==> config.mk <==
export PLATFORM = asap7
export DESIGN_NAME = sort_engine
export DESIGN_NICKNAME = d
export VERILOG_FILES = /design/src/rtl/sorter_pkg.sv /design/src/rtl/cmp_swap.sv /design/src/rtl/sort_engine.sv
export SDC_FILE = /design/constraint.sdc
export NUM_CORES = 1
export LEC_CHECK = 0
export BUFFER_PORTS_ARGS = -buffer_cell BUFx4_ASAP7_75t_R
export CORE_MARGIN = 3
export CORE_UTILIZATION = 57
export CORNER = TC
export CTS_CLUSTER_SIZE = 30
export DETAILED_ROUTE_END_ITERATION = 10
export GPL_TIMING_DRIVEN = 0
export PLACE_DENSITY = 0.79
export RECOVER_POWER = 50
export REMOVE_ABC_BUFFERS = 1
export SYNTH_ARGS = -nofsm -noshare
export SYNTH_HDL_FRONTEND = slang
export SYNTH_SLANG_ARGS = --single-unit
==> constraint.sdc <==
# times in ps, capacitances in fF
create_clock -name clk -period 425 [get_ports clk]
set_input_delay 21.25 -clock clk [delete_from_list [all_inputs] [get_ports clk]]
set_output_delay 21.25 -clock clk [all_outputs]
set_load 2 [all_outputs]
==> src/rtl/sorter_pkg.sv <==
// Shared constants for the Sorter datapath: FSM state encoding and default frame geometry.
package sorter_pkg;

    localparam int unsigned SORT_N_DEF = 8;
    localparam int unsigned SORT_W_DEF = 8;

    localparam logic [1:0] ST_LOAD  = 2'd0;
    localparam logic [1:0] ST_SORT  = 2'd1;
    localparam logic [1:0] ST_DRAIN = 2'd2;

endpackage

==> src/rtl/cmp_swap.sv <==
// Combinational compare-exchange cell: lo gets the smaller operand, hi the larger.
module cmp_swap #(
    parameter int unsigned W = 8
) (
    input  logic [W-1:0] a,
    input  logic [W-1:0] b,
    output logic [W-1:0] lo,
    output logic [W-1:0] hi
);

    logic swap_c;

    // Strict compare keeps equal values in place.
    assign swap_c = (a > b);
    assign lo     = swap_c ? b : a;
    assign hi     = swap_c ? a : b;

endmodule

==> src/rtl/sort_engine.sv <==
// Frame sorter: loads N elements, runs N odd-even transposition passes in place,
// then streams the frame out in ascending order.
module sort_engine
    import sorter_pkg::*;
#(
    parameter int unsigned N  = SORT_N_DEF,
    parameter int unsigned W  = SORT_W_DEF,
    parameter int unsigned CW = $clog2(N + 1)
) (
    input  logic         clk,
    input  logic         reset,
    input  logic         in_valid,
    output logic         in_ready,
    input  logic [W-1:0] in_data,
    output logic         out_valid,
    input  logic         out_ready,
    output logic [W-1:0] out_data,
    output logic         busy,
    output logic         frame_done
);

    localparam int unsigned   AW   = (N > 1) ? $clog2(N) : 1;
    localparam logic [CW-1:0] LAST = CW'(N - 1);

    logic [1:0]    state_q, state_d;
    logic [CW-1:0] ld_cnt_q, ld_cnt_d;
    logic [CW-1:0] pass_cnt_q, pass_cnt_d;
    logic [CW-1:0] rd_cnt_q, rd_cnt_d;
    logic [W-1:0]  mem_q    [N];
    logic [W-1:0]  mem_d    [N];
    logic [W-1:0]  even_res [N];
    logic [W-1:0]  odd_res  [N];
    logic          in_fire;
    logic          out_fire;

    // Even pass network: pairs (0,1), (2,3), ... (N-2,N-1).
    for (genvar i = 0; i < N / 2; i++) begin : g_even
        cmp_swap #(.W(W)) u_cs (
            .a  (mem_q[2*i]),
            .b  (mem_q[2*i+1]),
            .lo (even_res[2*i]),
            .hi (even_res[2*i+1])
        );
    end

    // Odd pass network: pairs (1,2) ... (N-3,N-2); the end elements pass through.
    for (genvar i = 0; i < N / 2 - 1; i++) begin : g_odd
        cmp_swap #(.W(W)) u_cs (
            .a  (mem_q[2*i+1]),
            .b  (mem_q[2*i+2]),
            .lo (odd_res[2*i+1]),
            .hi (odd_res[2*i+2])
        );
    end
    assign odd_res[0]   = mem_q[0];
    assign odd_res[N-1] = mem_q[N-1];

    assign in_ready   = (state_q == ST_LOAD) && !reset;
    assign out_valid  = (state_q == ST_DRAIN);
    assign busy       = (state_q == ST_SORT) || (state_q == ST_DRAIN);
    assign out_data   = out_valid ? mem_q[rd_cnt_q[AW-1:0]] : '0;
    assign in_fire    = in_valid && in_ready;
    assign out_fire   = out_valid && out_ready;
    assign frame_done = out_fire && (rd_cnt_q == LAST);

    always_comb begin
        state_d    = state_q;
        ld_cnt_d   = ld_cnt_q;
        pass_cnt_d = pass_cnt_q;
        rd_cnt_d   = rd_cnt_q;
        for (int k = 0; k < N; k++) begin
            mem_d[k] = mem_q[k];
        end
        case (state_q)
            ST_LOAD: begin
                if (in_fire) begin
                    mem_d[ld_cnt_q[AW-1:0]] = in_data;
                    if (ld_cnt_q == LAST) begin
                        state_d    = ST_SORT;
                        ld_cnt_d   = '0;
                        pass_cnt_d = '0;
                    end else begin
                        ld_cnt_d = ld_cnt_q + CW'(1);
                    end
                end
            end
            ST_SORT: begin
                for (int k = 0; k < N; k++) begin
                    mem_d[k] = pass_cnt_q[0] ? odd_res[k] : even_res[k];
                end
                if (pass_cnt_q == LAST) begin
                    state_d  = ST_DRAIN;
                    rd_cnt_d = '0;
                end else begin
                    pass_cnt_d = pass_cnt_q + CW'(1);
                end
            end
            ST_DRAIN: begin
                if (out_fire) begin
                    if (rd_cnt_q == LAST) begin
                        state_d  = ST_LOAD;
                        rd_cnt_d = '0;
                    end else begin
                        rd_cnt_d = rd_cnt_q + CW'(1);
                    end
                end
            end
            default: state_d = ST_LOAD;
        endcase
    end

    always_ff @(posedge clk or posedge reset) begin
        if (reset) begin
            state_q    <= ST_LOAD;
            ld_cnt_q   <= '0;
            pass_cnt_q <= '0;
            rd_cnt_q   <= '0;
            for (int k = 0; k < N; k++) begin
                mem_q[k] <= '0;
            end
        end else begin
            state_q    <= state_d;
            ld_cnt_q   <= ld_cnt_d;
            pass_cnt_q <= pass_cnt_d;
            rd_cnt_q   <= rd_cnt_d;
            for (int k = 0; k < N; k++) begin
                mem_q[k] <= mem_d[k];
            end
        end
    end

endmodule

==> results.ini <==
[run_status]
outcome=completed

[critical_path]
rrSetupSlack_ps=16
startpoint_type=register
critPathKind=reg2reg
crit_arrival_ps=457
critPathMaxFanout=33
slowest_stage=DFFASRHQNx1
cp_data_required_time_ps=473
worstRegToRegCells=9
rr_startpoint=pass_cnt_q[0]
endpoint_kind=register
rr_endpoint=mem_q[17]
crit_path_max_incr_delay_ps=69
crit_chain=BUFx6f > BUFx10 > INVx2 > BUFx16f > OR3x1 > AOI221x1 > OR3x2 > NOR2x2 > OA21x2

[global_routing]
grt_max_degree=66
grt_usage_pct=7.78
grt_pass1_vias=7447
grt_pass1_wl_um=3960
grt-ovfl-total=0

[synthesis]
synth_top_area_share_pct=27.0
synth_compound_area_share_pct=36.0
synth.distinct_cells=44
ys_top_cells_by_area=DFFASRHQNx1 27%, OA211x2 10%, NAND2x1 8.2%
synth_most_common_cell=NAND2x1
synth_warnings=1
synth-adder-area-share_pct=0.120
synth-simple-area-share_pct=20.3
synth.avg_cell_area_um2=0.127
ys_ff_latch=78
yosysTopAreaCell=DFFASRHQNx1
synth_comb_area_leader=compound AO/OA/AOI/OAI gates
ys_seq_area_share_pct=27.0
synthArstFlopShare_pct=100
netlist_area_um2=109
synth_common_cells=103 x NAND2x1, 94 x OA211x2, 88 x INVx1, 78 x DFFASRHQNx1, 66 x AO21x1
synth_ff_type=DFFASRHQNx1
syn_inst=859
synthXorXnorAreaFrac_pct=7.14

[cells_and_area]
fin_util_pct=62.4
post_layout_nonfiller_instances=1016
regArea_um2=29.6
multi_input_area_um2=69.9
drive_gt1_share_pct=36.4
area_growth_syn_to_layout_pct=6.31
antenna_cells=0
fin_nets=923
n_fill_cell=1019

[floorplan]
core_area_um2=187
die_h_um=19.9
die_w_um=19.9
dieArea_um2=394
pin_count=24
initial_core_util_pct=58.7
num_rows=50

[power]
sw_frac_of_total_pct=45.9
p_switching_uw=1050
peakVddDrop_v=0.00420
finalPower_uw=2280
power.share.clock_pct=6.8
p_seq_share_pct=26.9
p_leak_uw=0.0857
power_density_nw_per_um2=19600
combPwrFrac_pct=66.3
cellInternalPower_uw=1230

[route]
routed_wl_um=2590
num_vias=8512
first_pass_iters=4
route.detailed.drc=0
drtIter0Drc=289
wire_per_inst_um=2.55
viasPerCell=8.38
ant_nets=0

[min_path]
hp-start=out_ready
hold_depth=4
hold_path_end=rd_cnt_q[0]
hold_class=in2reg

[clocking]
clock_path_buffers=2
cts_made_buffers=9
cts-root-buf=BUFx4
cts_tree=done
clock_sinks=78
clk-insertion-delay-late_ps=66
clkTransAtPathRegs_ps=26
h-tree-depth=3

[sta]
hold_viol_final=0
fin_ws_ps=16.2
worstMarginPinSlew_ps=162
period_share_pct=96.2
fin_crit_ps=409
setup_viol=0
slew_headroom_pct=49.5
finalClockSkew_ps=4.90
report.final.slew_viol_count=0
rsz0062_at_grt=false
maxClockFrequency_mhz=2450

[placed_design]
dp_slack_ps=-69.8
place_inst=993
post-dp-hpwl_um=1910
place.gp.congestion=0.578
portBuffers=23

[flow_run]
maxCapViolCount=0

## sequential cells by signal (all words and copies together) (netlist names)
| signal | count |
|---|---|
| state_q | 2 |
| pass_cnt_q | 4 |
| mem_q | 64 |
| ld_cnt_q | 4 |
| rd_cnt_q | 4 |
## timing repair
action	CTS	global route
setup buffers	4	1
resized for setup	4	6
endpoints found under the setup margin	73	40
pin swaps	0	0
hold buffers	2	0
hold endpoints to repair	15	0
## cell type report
| type | instances | share of cell area (%) |
|---|---|---|
| Multi-Input combinational cell | 614 | 60.0 |
| Sequential cell | 78 | 25.4 |
| Clock inverter | 2 | 0.125 |
| Clock buffer | 14 | 1.48 |
| Tie cell | 78 | 2.93 |
| Inverter | 90 | 3.42 |
| Timing Repair Buffer | 40 | 4.10 |
| Tap cell | 100 | 2.51 |
## per-stage QoR
stage | hold slack (ps) | cell area, µm² | setup TNS, ps
floorplan | 51.6 | 107 | -17404
global placement | 55.2 | 112 | -27861
detailed placement | 44.0 | 114 | -3041
CTS | 4.49 | 117 | 0
global route | 4.75 | 116 | 0
finish | 6.18 | 116 | 0
## power groups by stage
stage	Combinational [µW]	Sequential (µW)	Clock [µW]
5_1_grt	1570	626	162
4_1_cts	1490	610	155
3_3_place_gp	1380	686	0
6_report	1510	613	155
2_1_floorplan	1210	636	0
3_5_place_dp	1460	640	0
## kinds of logic (layout without fill, tap and decap cells)
kind of cell               count (synthesis)  after routing
buffers and inverters                    166            146
AOI/OAI and AO/OA                        319            319
adders and majority gates                  1              1
xor gates and xnor gates                  48             48
other                                      1             78
DFF                                       78             78
and+or+nand+nor                          246            246
## worst max-delay path, delay by kind of cell (launching register included)
kind,cells,cell delay [ps]
buf+inv,4,117
flops,1,69
compound gates,2,62
simple gates,3,131
## how the worst max path moves through the flow
stage,from,to,slack [ps]
finish,pass_cnt_q[0],mem_q[17],16
global placement,pass_cnt_q[0],mem_q[32],-470
detailed placement,pass_cnt_q[0],mem_q[60],-70
global route,pass_cnt_q[0],mem_q[17],4
floorplan,pass_cnt_q[0],mem_q[32],-322
CTS,mem_q[32],mem_q[44],0.2
## metal layers
metal | vias up | wire, µm | share of wire, % | global-route usage (%)
M3 | 566 | 1400 | 54 | 17.6
M6 | 0 | 0 | 0 | 0
M4 | 47 | 298 | 11 | 2.09
M2 | 4834 | 861 | 33 | 16.6
M7 | - | 0 | 0 | 0
M1 | 3065 | - | - | -
M5 | 0 | 27 | 1.0 | 0.813
## placed cells by master, fill, tap and decap left out, types with 8 or more instances in the layout
cell type    netlist  routed
BUFx4              0      32
NOR2x1             9       8
OA22x2             8       8
AO21x1            66      64
AO22x1            14      14
AOI21x1           16      16
XOR2x2            12      12
INVx1             88      87
OR3x1             59      56
TIEHIx1            1      78
AO211x2           28      28
AND3x1            31      30
NAND2x1          103     102
OA211x2           94      94
XNOR2x1            8       8
OA21x2            58      58
AOI22x1            9       9
XNOR2x2           28      28
DFFASRHQNx1       78      78
AND2x2            20      19
No activity file was read; power rests on OpenSTA's default activity.
